===== config.mk =====
export PLATFORM = ihp-sg13g2
export DESIGN_NAME = mem_arbiter
export DESIGN_NICKNAME = d
export VERILOG_FILES = /design/src/rtl/mem_arb_pkg.sv /design/src/rtl/mem_arbiter.sv
export SDC_FILE = /design/constraint.sdc
export NUM_CORES = 1
export LEC_CHECK = 0
export BUFFER_PORTS_ARGS = -buffer_cell sg13g2_buf_2
export CORE_ASPECT_RATIO = 0.75
export CORE_UTILIZATION = 40
export CTS_CLUSTER_DIAMETER = 200
export CTS_CLUSTER_SIZE = 5
export DETAILED_ROUTE_END_ITERATION = 10
export GPL_ROUTABILITY_DRIVEN = 1
export GPL_TIMING_DRIVEN = 1
export HOLD_SLACK_MARGIN = 0.1
export PLACE_DENSITY = 0.71
export SLEW_MARGIN = 10
export SYNTH_ARGS = -nofsm -noshare
export SYNTH_HDL_FRONTEND = slang
export SYNTH_SLANG_ARGS = --single-unit

===== constraint.sdc =====
create_clock -name clk -period 1.18 [get_ports clk]
set_clock_uncertainty 0.15 [all_clocks]
set_input_delay 0.177 -clock clk [delete_from_list [all_inputs] [get_ports clk]]
set_output_delay 0.177 -clock clk [all_outputs]
set_load 0.005 [all_outputs]

===== src/rtl/mem_arb_pkg.sv =====
// Shared types for the multicycle MIPS memory arbiter.
//   arb_state_t : sequencer states
//   owner_t     : which requester holds (or last held) the memory port
//   CNT_W       : width of the read wait-state counter
package mem_arb_pkg;

    typedef enum logic [1:0] {
        ARB_IDLE,
        ARB_READ,
        ARB_WRITE,
        ARB_DONE
    } arb_state_t;

    typedef enum logic {
        OWN_IF = 1'b0,
        OWN_LS = 1'b1
    } owner_t;

    localparam int unsigned CNT_W = 4;

endpackage


===== src/rtl/mem_arbiter.sv =====
// Sequencer/arbiter for the single-port instruction/data memory.
// Grants the memory to the fetch path (IF) or the load/store path (LS), drives
// registered address/write data/strobe, counts RD_LAT read wait states and
// returns read data with a one-cycle acknowledge.
//
// Ports:
//   clk, rst_n                 clock, asynchronous active-low reset
//   if_req/if_addr             fetch read request (held until if_ack)
//   if_ack/if_rdata            fetch done pulse, fetched word (held)
//   ls_req/ls_we/ls_addr/ls_wdata  load/store request (held until ls_ack)
//   ls_ack/ls_rdata            load/store done pulse, loaded word (held)
//   mem_addr/mem_wdata/mem_wr  registered memory address, write data, strobe
//   mem_rdata                  memory read data
//   busy                       sequencer not idle
//   owner                      current/last grant (0 = IF, 1 = LS)
module mem_arbiter
    import mem_arb_pkg::*;
#(
    parameter int unsigned ADDR_W = 32,
    parameter int unsigned DATA_W = 32,
    parameter int unsigned RD_LAT = 2
) (
    input  logic              clk,
    input  logic              rst_n,
    input  logic              if_req,
    input  logic [ADDR_W-1:0] if_addr,
    output logic              if_ack,
    output logic [DATA_W-1:0] if_rdata,
    input  logic              ls_req,
    input  logic              ls_we,
    input  logic [ADDR_W-1:0] ls_addr,
    input  logic [DATA_W-1:0] ls_wdata,
    output logic              ls_ack,
    output logic [DATA_W-1:0] ls_rdata,
    output logic [ADDR_W-1:0] mem_addr,
    output logic [DATA_W-1:0] mem_wdata,
    output logic              mem_wr,
    input  logic [DATA_W-1:0] mem_rdata,
    output logic              busy,
    output logic              owner
);

    arb_state_t       state;
    owner_t           owner_q;
    owner_t           last_owner;
    logic [CNT_W-1:0] cnt;
    logic             grant_ls;

    // Round-robin: on a tie, hand the port to whoever was not granted last.
    always_comb begin
        grant_ls = 1'b0;
        if (if_req && ls_req) begin
            grant_ls = (last_owner == OWN_IF);
        end else begin
            grant_ls = ls_req;
        end
    end

    always_ff @(posedge clk or negedge rst_n) begin
        if (!rst_n) begin
            state      <= ARB_IDLE;
            owner_q    <= OWN_IF;
            last_owner <= OWN_LS;
            cnt        <= '0;
            mem_addr   <= '0;
            mem_wdata  <= '0;
            mem_wr     <= 1'b0;
            if_ack     <= 1'b0;
            ls_ack     <= 1'b0;
            if_rdata   <= '0;
            ls_rdata   <= '0;
        end else begin
            // Pulses default low; only the state transitions below raise them.
            if_ack <= 1'b0;
            ls_ack <= 1'b0;
            mem_wr <= 1'b0;
            unique case (state)
                ARB_IDLE: begin
                    if (if_req || ls_req) begin
                        owner_q    <= grant_ls ? OWN_LS : OWN_IF;
                        last_owner <= grant_ls ? OWN_LS : OWN_IF;
                        mem_addr   <= grant_ls ? ls_addr : if_addr;
                        if (grant_ls) begin
                            mem_wdata <= ls_wdata;
                        end
                        cnt <= CNT_W'(RD_LAT);
                        if (grant_ls && ls_we) begin
                            state  <= ARB_WRITE;
                            mem_wr <= 1'b1;
                        end else begin
                            state <= ARB_READ;
                        end
                    end
                end
                ARB_READ: begin
                    cnt <= cnt - 1'b1;
                    // Last wait cycle: mem_rdata is valid now, capture on entry to DONE.
                    if (cnt == CNT_W'(1)) begin
                        state <= ARB_DONE;
                        if (owner_q == OWN_LS) begin
                            ls_rdata <= mem_rdata;
                            ls_ack   <= 1'b1;
                        end else begin
                            if_rdata <= mem_rdata;
                            if_ack   <= 1'b1;
                        end
                    end
                end
                ARB_WRITE: begin
                    state <= ARB_DONE;
                    // Only LS can write, but follow the owner for symmetry.
                    if (owner_q == OWN_LS) begin
                        ls_ack <= 1'b1;
                    end else begin
                        if_ack <= 1'b1;
                    end
                end
                ARB_DONE: begin
                    state <= ARB_IDLE;
                end
                default: begin
                    state <= ARB_IDLE;
                end
            endcase
        end
    end

    assign busy  = (state != ARB_IDLE);
    assign owner = owner_q;

endmodule


==> flow_summary_export.csv, run 1 <==
group,metric,value,unit
power_and_ir_drop,ir_drop,17.6,mV
floorplan,tap_cells,0,
sta,rsz0062_at_grt,"yes",
sta,tns,-1850,ps
synth,synth_seq_cells,139,
cells_and_area,nNetsFinal,1121,
synth,synth_top_area_share,63.3,%
synth,synthesis.area,10800,µm²
clock_network,cts_root_buf,"buf_8",
synth,ys_seq_area_share,63.3,%
power_and_ir_drop,p_int,0.0168,W
drt,drt-total-wl,33100,µm
place,placed_cell_area,14100,µm²
cells_and_area,final_area,18300,µm²
worst_setup_path,crit_family,"buffers and inverters",
grt,grtUsageTotal,10.9,%
place,hpwlAfterDp,22500,µm
worst_setup_path,worstPathArrival,1340,ps
grt,grt_max_degree,17,
cells_and_area,fill_cells,1049,
worst_setup_path,critPathKind,"flop to flop",
drt,wl_metal4,1790,µm
grt,antenna_found_initial,0,
synth,yosysUniqueCellTypes,26,
synth,synth_comb_area_leader,"multiplexers",
synth,synth_compound_area_share,3.79,%
floorplan,io_pins,266,
worst_setup_path,critPathMaxStageDelay,190,ps
grt,grt_pass1_vias,6200,
sta,slew-limit-headroom,90.3,%
clock_network,cts_buffers,49,
worst_setup_path,slowest_stage,"dfrbpq_2",
power_and_ir_drop,finalPower,0.0215,W
power_and_ir_drop,leakagePower,734,nW
drt,drc,0,
clock_network,cts_num_sinks,139,
floorplan,die_width,224,µm
synth,syn_area_per_cell,23.7,µm²
power_and_ir_drop,seqPwrFrac,47.8,%
drt,first_pass_iters,5,
run_status,failed_checks,"max-fanout violations, negative setup slack",
drt,wl_metal2,17200,µm
cells_and_area,drive_above_1_share,39.1,%
power_and_ir_drop,p_per_area,1180,nW/µm²
synth,synthTopCellsByCount,"dfrbpq_1, mux2_1, nand4_1",
sta,post-route-period-util,105,%
place,dp_slack,-60.1,ps
floorplan,fp.dieH,177,µm
worst_setup_path,worstPathRequired,1280,ps
cells_and_area,area_delta_synth_final,69.9,%
synth,synthSimpleGateAreaFrac,11.7,%
synth,synthMuxAreaShare,16.6,%
sta,setup_viol,58,
sta,hold_slack,162,ps
floorplan,die_area,39700,µm²
synth,synth_ff_type,"dfrbpq_1",
clock_network,clockBufferDepth,3,
floorplan,core-area,26500,µm²
cells_and_area,n_antenna_cell,0,
drt,via_count,5968,
sta,drv_fanout,1,
sta,fin_ws,-62.3,ps
drt,ant_nets,0,
power_and_ir_drop,p_switching,0.00474,W
clock_network,clk_latency,370,ps
drt,viasPerCell,5.99,
place,place_congestion,0.607,
worst_setup_path,cp-start-kind,"flop",
drt,drtIter0Drc,437,
power_and_ir_drop,power_frac_comb,25.5,%
grt,grt_overflow,0,
clock_network,cts_tree,"done",
sta,timing.fmax,0.805,GHz
synth,yosysTopAreaCell,"dfrbpq_1",
synth,synth_area_leaders,"dfrbpq_1, mux2_1, nand4_1, o21ai_1, nand3_1",
sta,slew_violations,0,
worst_setup_path,cp_cell_sequence,"buf_2, nand2b_2, buf_2, nor4_2, buf_8, buf_8, mux2_1",
sta,fin_crit,1240,ps
synth,yosysWarnings,1,
floorplan,row_count,37,
synth,syn_nets,587,
clock_network,htreeDepth,5,
synth,synth_most_common_cell,"dfrbpq_1",
sta,finalHoldViolCount,0,
drt,wl_metal3,14100,µm
worst_setup_path,crit_path_end_kind,"flop",
worst_setup_path,crit_buf_inv,4,
floorplan,start_util,40.7,%
power_and_ir_drop,swShare,22.0,%
synth,synth_cells,454,
hold_path,hold_class,"flop to flop",
synth,synthXorXnorAreaFrac,0,%
run,cap_violations,0,
run_status,status,"finished with violations",
worst_setup_path,worstPathMaxFanout,8,
power_and_ir_drop,pwr-share-clk,26.8,%
sta,worst_pin_slew,244,ps
place,numPortBuffers,265,
grt,grt_pass1_wl,48700,µm
clock_network,cts.reportedPaths.clkPinSlew,30,ps
drt,wl_per_cell,33.2,µm
==> cell type report <==
| cell class | count | area (µm²) | share of cell area (%) |
|---|---|---|---|
| inverter | 7 | 39.9 | 0.218 |
| clock inverter | 11 | 59.9 | 0.327 |
| multi-input combinational | 265 | 3460 | 18.9 |
| sequential | 139 | 6810 | 37.2 |
| timing repair buffer | 526 | 6420 | 35.1 |
| clock buffer | 49 | 1500 | 8.22 |
==> cells in the final DEF, fill, tap and decap left out, types with 2 or more instances in the layout <==
master,n
nand4_1,65
inv_1,17
buf_1,66
dfrbpq_1,137
mux2_1,94
a21oi_1,4
nor4_2,2
nor2_1,3
nand2_1,5
nand3_1,36
mux2_2,4
buf_4,4
buf_8,62
buf_16,26
dlygate4sd3_1,132
o21ai_1,37
buf_2,285
and2_1,2
dfrbpq_2,2
nand2b_1,2
a21o_1,2
==> through the flow <==
stage                     util, %  std cells
after detailed placement     53.2        785
after global placement       53.2        785
final                        69.2        997
after floorplan                 -        454
after CTS                    67.9        982
after global routing         69.2        997
==> registers in the layout, summed over array words and instances, names as in the netlist <==
| register | count |
|---|---|
| mem_addr | 32 |
| if_ack | 1 |
| if_rdata | 32 |
| last_owner | 1 |
| cnt | 4 |
| owner | 1 |
| mem_wr | 1 |
| state | 2 |
| mem_wdata | 32 |
| ls_ack | 1 |
| ls_rdata | 32 |
==> repair_timing <==
item	in CTS	in global routing
pin swaps	2	4
hold buffers	132	0
resized for setup	11	19
setup buffers	6	15
setup endpoints to repair	30	99
endpoints found under the hold margin	143	0
==> power by group through the flow <==
stage | logic [W] | registers, W | clock network (W)
2_1_floorplan | 0.00208 | 0.0101 | 0
3_3_place_gp | 0.00473 | 0.0102 | 0
3_5_place_dp | 0.00487 | 0.0103 | 0
4_1_cts | 0.00526 | 0.0102 | 0.00578
5_1_grt | 0.00589 | 0.0104 | 0.00603
6_report | 0.00547 | 0.0103 | 0.00576
==> worst paths after layout <==
path / startpoint / to / slack (ps) / cells past startpoint
max: state[1] / if_rdata[9] / -60 / 7
min: mem_wdata[31] / mem_wdata[31] / 160 / 1
max reg2reg: state[1] / if_rdata[9] / -60 / 7
min reg2reg: mem_wdata[31] / mem_wdata[31] / 160 / 1
max in group asynchronous: rst_n / if_rdata[12] / 210 / 5
min in group asynchronous: rst_n / mem_addr[20] / 330 / 3
==> cells by family (layout without fill, tap and decap cells) <==
group | after synthesis | count (layout)
and+or+nand+nor | 123 | 123
DFF | 139 | 139
AOI/OAI and AO/OA | 44 | 44
muxes | 98 | 98
buffers and inverters | 50 | 593
==> metal layers <==
metal,vias to the layer above,share of wire (%),GRT usage (%)
Metal1,2875,-,-
Metal2,2816,52,27.6
Metal3,273,42,16.5
Metal4,4,5.4,0.960
Metal5,-,0.045,0
Note: power is estimated with default switching activity, not from simulation.
==> run 2, diff against run 1 <==
--- a/constraint.sdc
+++ b/constraint.sdc
@@ -4,2 +4,2 @@
 set_output_delay 0.177 -clock clk [all_outputs]
-set_load 0.005 [all_outputs]
+set_load 0.02 [all_outputs]
==> flow_summary_export.csv, run 2 (synthesis gave the netlist of run 1 again) <==
group,metric,value,unit
worst_setup_path,critPathKind,"flop to flop",
clock_network,cts_num_sinks,139,
power_and_ir_drop,p_per_area,1240,nW/µm²
sta,timing.fmax,0.819,GHz
worst_setup_path,worstPathMaxFanout,7,
power_and_ir_drop,p_switching,0.00592,W
place,hpwlAfterDp,22100,µm
cells_and_area,final_util,69.1,%
floorplan,start_util,40.7,%
cells_and_area,fin_cells,996,
floorplan,tap_cells,0,
grt,grt_overflow,0,
worst_setup_path,worstPathArrival,1320,ps
power_and_ir_drop,ir_drop,20.2,mV
drt,wl_per_cell,33.8,µm
place,place_inst,784,
sta,tns,-964,ps
power_and_ir_drop,seqPwrFrac,45.3,%
drt,drt-total-wl,33700,µm
sta,drv_fanout,1,
sta,worst_pin_slew,217,ps
sta,fin_crit,1220,ps
power_and_ir_drop,power_frac_comb,29.3,%
worst_setup_path,slowest_stage,"dfrbpq_2",
clock_network,cts_buffers,49,
run,cap_violations,0,
cells_and_area,final_common_cell,"buf_2",
drt,via_count,6121,
worst_setup_path,cp_common_cell,"buf_2",
grt,grt_pass1_wl,48200,µm
power_and_ir_drop,leakagePower,741,nW
floorplan,die_area,39700,µm²
drt,drc,0,
hold_path,hold_class,"flop to flop",
cells_and_area,layout_common_cells,"buf_2, dfrbpq_1, dlygate4sd3_1",
worst_setup_path,crit_path_end_kind,"flop",
worst_setup_path,cp_cell_sequence,"buf_2, nand2b_2, nor4_2, buf_8, buf_2, mux2_2",
sta,setup_viol,55,
floorplan,io_pins,266,
drt,ant_nets,0,
sta,post-route-period-util,104,%
run_status,status,"finished with violations",
cells_and_area,drive_above_1_share,40.4,%
power_and_ir_drop,p_int,0.0168,W
run_status,failed_checks,"max-fanout violations, negative setup slack",
floorplan,row_count,37,
sta,hold_slack,124,ps
clock_network,cts.reportedPaths.clkPinSlew,30,ps
drt,drtIter0Drc,415,
floorplan,die_width,224,µm
cells_and_area,n_antenna_cell,0,
clock_network,cts_root_buf,"buf_8",
worst_setup_path,critPathMaxStageDelay,180,ps
sta,finalHoldViolCount,0,
place,place_congestion,0.588,
cells_and_area,area_delta_synth_final,69.7,%
clock_network,htreeDepth,5,
floorplan,fp.dieH,177,µm
power_and_ir_drop,swShare,26.0,%
sta,rsz0062_at_grt,"yes",
drt,first_pass_iters,5,
power_and_ir_drop,finalPower,0.0227,W
drt,viasPerCell,6.15,
worst_setup_path,cp-start-kind,"flop",
worst_setup_path,worstPathRequired,1280,ps
sta,fin_ws,-41.5,ps
grt,grt_pass1_vias,6259,
grt,antenna_found_initial,0,
clock_network,clockBufferDepth,3,
sta,slew-limit-headroom,91.4,%
place,numPortBuffers,265,
power_and_ir_drop,pwr-share-clk,25.4,%
grt,grtUsageTotal,10.8,%
cells_and_area,nNetsFinal,1119,
floorplan,core-area,26500,µm²
grt,grt_max_degree,17,
clock_network,clk_latency,360,ps
clock_network,cts_tree,"done",
sta,slew_violations,0,
[run 2: cell count changes in the layout (fill, tap and decap cells not counted), moves of 3 or more]
| cell | before | now |
|---|---|---|
| buf_1 | 66 | 55 |
| buf_4 | 4 | 10 |
| buf_2 | 285 | 293 |
| buf_8 | 62 | 59 |
[run 2: what timing repair did]
action | 4_1_cts | 5_1_grt
pin swaps | 1 | 11
hold endpoints to repair | 146 | 0
setup buffers | 11 | 9
gates resized for setup | 18 | 28
hold buffers | 132 | 0
gates cloned | 0 | 0
endpoints found under the setup margin | 19 | 90
[run 2: power groups by stage]
| stage | sequential, W | clock (W) | combinational, W |
|---|---|---|---|
| after CTS | 0.0103 | 0.00580 | 0.00636 |
| after floorplan | 0.0112 | 0 | 0.00207 |
| after global placement | 0.0102 | 0 | 0.00575 |
| final | 0.0103 | 0.00577 | 0.00666 |
| after detailed placement | 0.0103 | 0 | 0.00588 |
| after global routing | 0.0105 | 0.00603 | 0.00700 |
[run 2: routing by layer]
layer	routed length [µm]	vias up	GRT usage (%)
Metal1	-	2866	-
Metal2	18000	2960	28.5
Metal3	13500	293	15.3
Metal4	2170	2	1.06
Metal5	6	-	0
[run 2: cell type report]
| cell class | instances | area (µm²) |
|---|---|---|
| Clock buffer | 50 | 1510 |
| Clock inverter | 11 | 59.9 |
| Fill cell | 1027 | 8180 |
| Inverter | 7 | 43.5 |
| Multi-Input combinational cell | 265 | 3460 |
| Sequential cell | 139 | 6810 |
| Timing Repair Buffer | 524 | 6370 |
[run 2: worst max-delay path: cells and delay by family (launching register included)]
family	cells	cell delay [ps]
mux	1	170
simple gates	2	280
flops	1	180
buf+inv	3	320
[run 2: metrics by stage]
stage	setup WS, ps	area (µm²)
2_1_floorplan	-63.7	10800
3_3_place_gp	7.43	14000
6_report	-41.5	18300
4_1_cts	-111	18000
3_5_place_dp	-33.4	14000
5_1_grt	-78.5	18300
[run 2: worst paths after layout]
kind,from,endpoint,slack [ps],cells past startpoint
min in group asynchronous,rst_n,mem_addr[23],320,2
max reg2reg,state[1],if_rdata[28],-40,6
max,state[1],if_rdata[28],-40,6
max in group asynchronous,rst_n,mem_addr[13],190,4
min,owner,if_ack,120,1
min reg2reg,owner,if_ack,120,1
==> run 3, diff against run 2 <==
RECOVER_POWER = 50   (was default)
==> flow_summary_export.csv, run 3 (synthesis gave the netlist of run 1 again) <==
group,metric,value,unit
drt,first_pass_iters,5,
sta,rsz0062_at_grt,"yes",
grt,grt_pass1_wl,48200,µm
floorplan,die_width,224,µm
drt,wl_metal2,17800,µm
sta,fin_ws,-43.4,ps
drt,via_count,6118,
cells_and_area,final_common_cell,"buf_2",
run_status,status,"finished with violations",
cells_and_area,layout_common_cells,"buf_2, dfrbpq_1, dlygate4sd3_1",
place,placed_cell_area,14000,µm²
cells_and_area,final_area,18100,µm²
sta,tns,-1360,ps
worst_setup_path,crit_buf_inv,3,
sta,fin_crit,1220,ps
grt,grt_pass1_vias,6259,
clock_network,htreeDepth,5,
floorplan,row_count,37,
power_and_ir_drop,p_int,0.0167,W
sta,hold_slack,126,ps
clock_network,clk_latency,360,ps
sta,drv_fanout,1,
clock_network,cts_root_buf,"buf_8",
cells_and_area,n_antenna_cell,0,
sta,timing.fmax,0.817,GHz
hold_path,hold_class,"flop to flop",
cells_and_area,drive_above_1_share,36.7,%
place,hpwlAfterDp,22100,µm
hold_path,holdPathEnd,"if_ack",
worst_setup_path,cp_common_cell,"buf_2",
drt,drc,0,
worst_setup_path,cp_cell_sequence,"buf_2, nand2b_2, nor4_2, buf_8, buf_2, mux2_2",
worst_setup_path,rrSetupSlack,-40,ps
worst_setup_path,slowest_stage,"dfrbpq_2",
worst_setup_path,r2r.worst_path.cells,6,
clock_network,clockBufferDepth,3,
clock_network,cts.reportedPaths.clkPinSlew,20,ps
floorplan,die_area,39700,µm²
drt,ant_nets,0,
hold_path,min-delay-start,"owner",
place,numPortBuffers,265,
worst_setup_path,crit_family,"buffers and inverters",
worst_setup_path,r2r_end,"if_rdata[28]",
sta,slew-limit-headroom,89.9,%
drt,wl_per_cell,33.7,µm
worst_setup_path,crit_path_end_kind,"flop",
power_and_ir_drop,finalPower,0.0226,W
power_and_ir_drop,power_frac_comb,29.0,%
worst_setup_path,cp-start-kind,"flop",
power_and_ir_drop,ir_drop,20.2,mV
grt,antenna_found_initial,0,
drt,wl_metal3,13500,µm
worst_setup_path,worstPathArrival,1320,ps
floorplan,io_pins,266,
floorplan,fp.dieH,177,µm
power_and_ir_drop,p_per_area,1250,nW/µm²
worst_setup_path,worstPathMaxFanout,7,
worst_setup_path,reg2reg_from,"state[1]",
grt,grt_max_degree,17,
run,cap_violations,0,
clock_network,cts_buffers,49,
sta,worst_pin_slew,254,ps
sta,slew_violations,0,
clock_network,cts_tree,"done",
power_and_ir_drop,leakagePower,742,nW
cells_and_area,area_delta_synth_final,68.4,%
floorplan,start_util,40.7,%
worst_setup_path,cp.depth,6,
worst_setup_path,critPathKind,"flop to flop",
sta,finalHoldViolCount,0,
power_and_ir_drop,pwr-share-clk,25.5,%
grt,grt_overflow,0,
power_and_ir_drop,swShare,26.1,%
drt,drtIter0Drc,403,
place,place_congestion,0.588,
sta,post-route-period-util,104,%
drt,drt-total-wl,33500,µm
grt,grtUsageTotal,10.8,%
worst_setup_path,critPathMaxStageDelay,180,ps
worst_setup_path,worstPathRequired,1280,ps
hold_path,whs_path_depth,1,
drt,wl_metal4,2210,µm
power_and_ir_drop,seqPwrFrac,45.5,%
clock_network,cts_num_sinks,139,
drt,viasPerCell,6.14,
cells_and_area,nNetsFinal,1119,
floorplan,core-area,26500,µm²
sta,setup_viol,77,
power_and_ir_drop,p_switching,0.00590,W
floorplan,tap_cells,0,
run_status,failed_checks,"max-fanout violations, negative setup slack",
[run 3: timing repair]
action                                 in CTS  in global routing
setup endpoints to repair                  19                 90
endpoints found under the hold margin     146                  0
pin swaps                                   1                 11
setup buffers                              11                  9
hold buffers                              132                  0
resized for setup                          18                 28
[run 3: final cells by class]
| cell class | instances | area, µm² |
|---|---|---|
| clock buffers | 50 | 1510 |
| clock inverters | 11 | 59.9 |
| fillers | 1057 | 8320 |
| inverters | 7 | 43.5 |
| multi-input cells | 265 | 3460 |
| flip-flops and latches | 139 | 6810 |
| repair buffers | 524 | 6240 |
[run 3: stage by stage]
| stage | setup slack, ps | util (%) | std cells |
|---|---|---|---|
| 4_1_cts | -111 | 68.1 | 988 |
| 5_1_grt | -80.5 | 68.5 | 996 |
| 3_5_place_dp | -33.4 | 53.1 | 784 |
| 3_3_place_gp | 7.43 | 53.1 | 784 |
| 2_1_floorplan | -63.7 | - | 454 |
| 6_report | -43.4 | 68.5 | 996 |
[run 3: power groups by stage]
stage | registers (W) | logic, W | clock network (W)
6_report | 0.0103 | 0.00656 | 0.00576
5_1_grt | 0.0105 | 0.00690 | 0.00603
4_1_cts | 0.0103 | 0.00636 | 0.00580
3_5_place_dp | 0.0103 | 0.00588 | 0
3_3_place_gp | 0.0102 | 0.00575 | 0
2_1_floorplan | 0.0112 | 0.00207 | 0
[run 3: worst max path at each step]
stage	startpoint	endpoint	slack [ps]
6_report	state[1]	if_rdata[28]	-40
5_1_grt	if_req	mem_wdata[16]	-80
4_1_cts	state[0]	busy	-110
3_5_place_dp	state[1]	mem_addr[20]	-30
3_3_place_gp	state[1]	mem_addr[19]	7
2_1_floorplan	cnt[0]	if_rdata[0]	-60
[run 3: per-layer routing]
metal / vias up / part of all wire (%) / global-route usage, %
Metal3: 283 / 40 / 15.3
Metal4: 4 / 6.6 / 1.06
Metal5: - / 0.024 / 0
Metal1: 2868 / - / -
Metal2: 2963 / 53 / 28.5
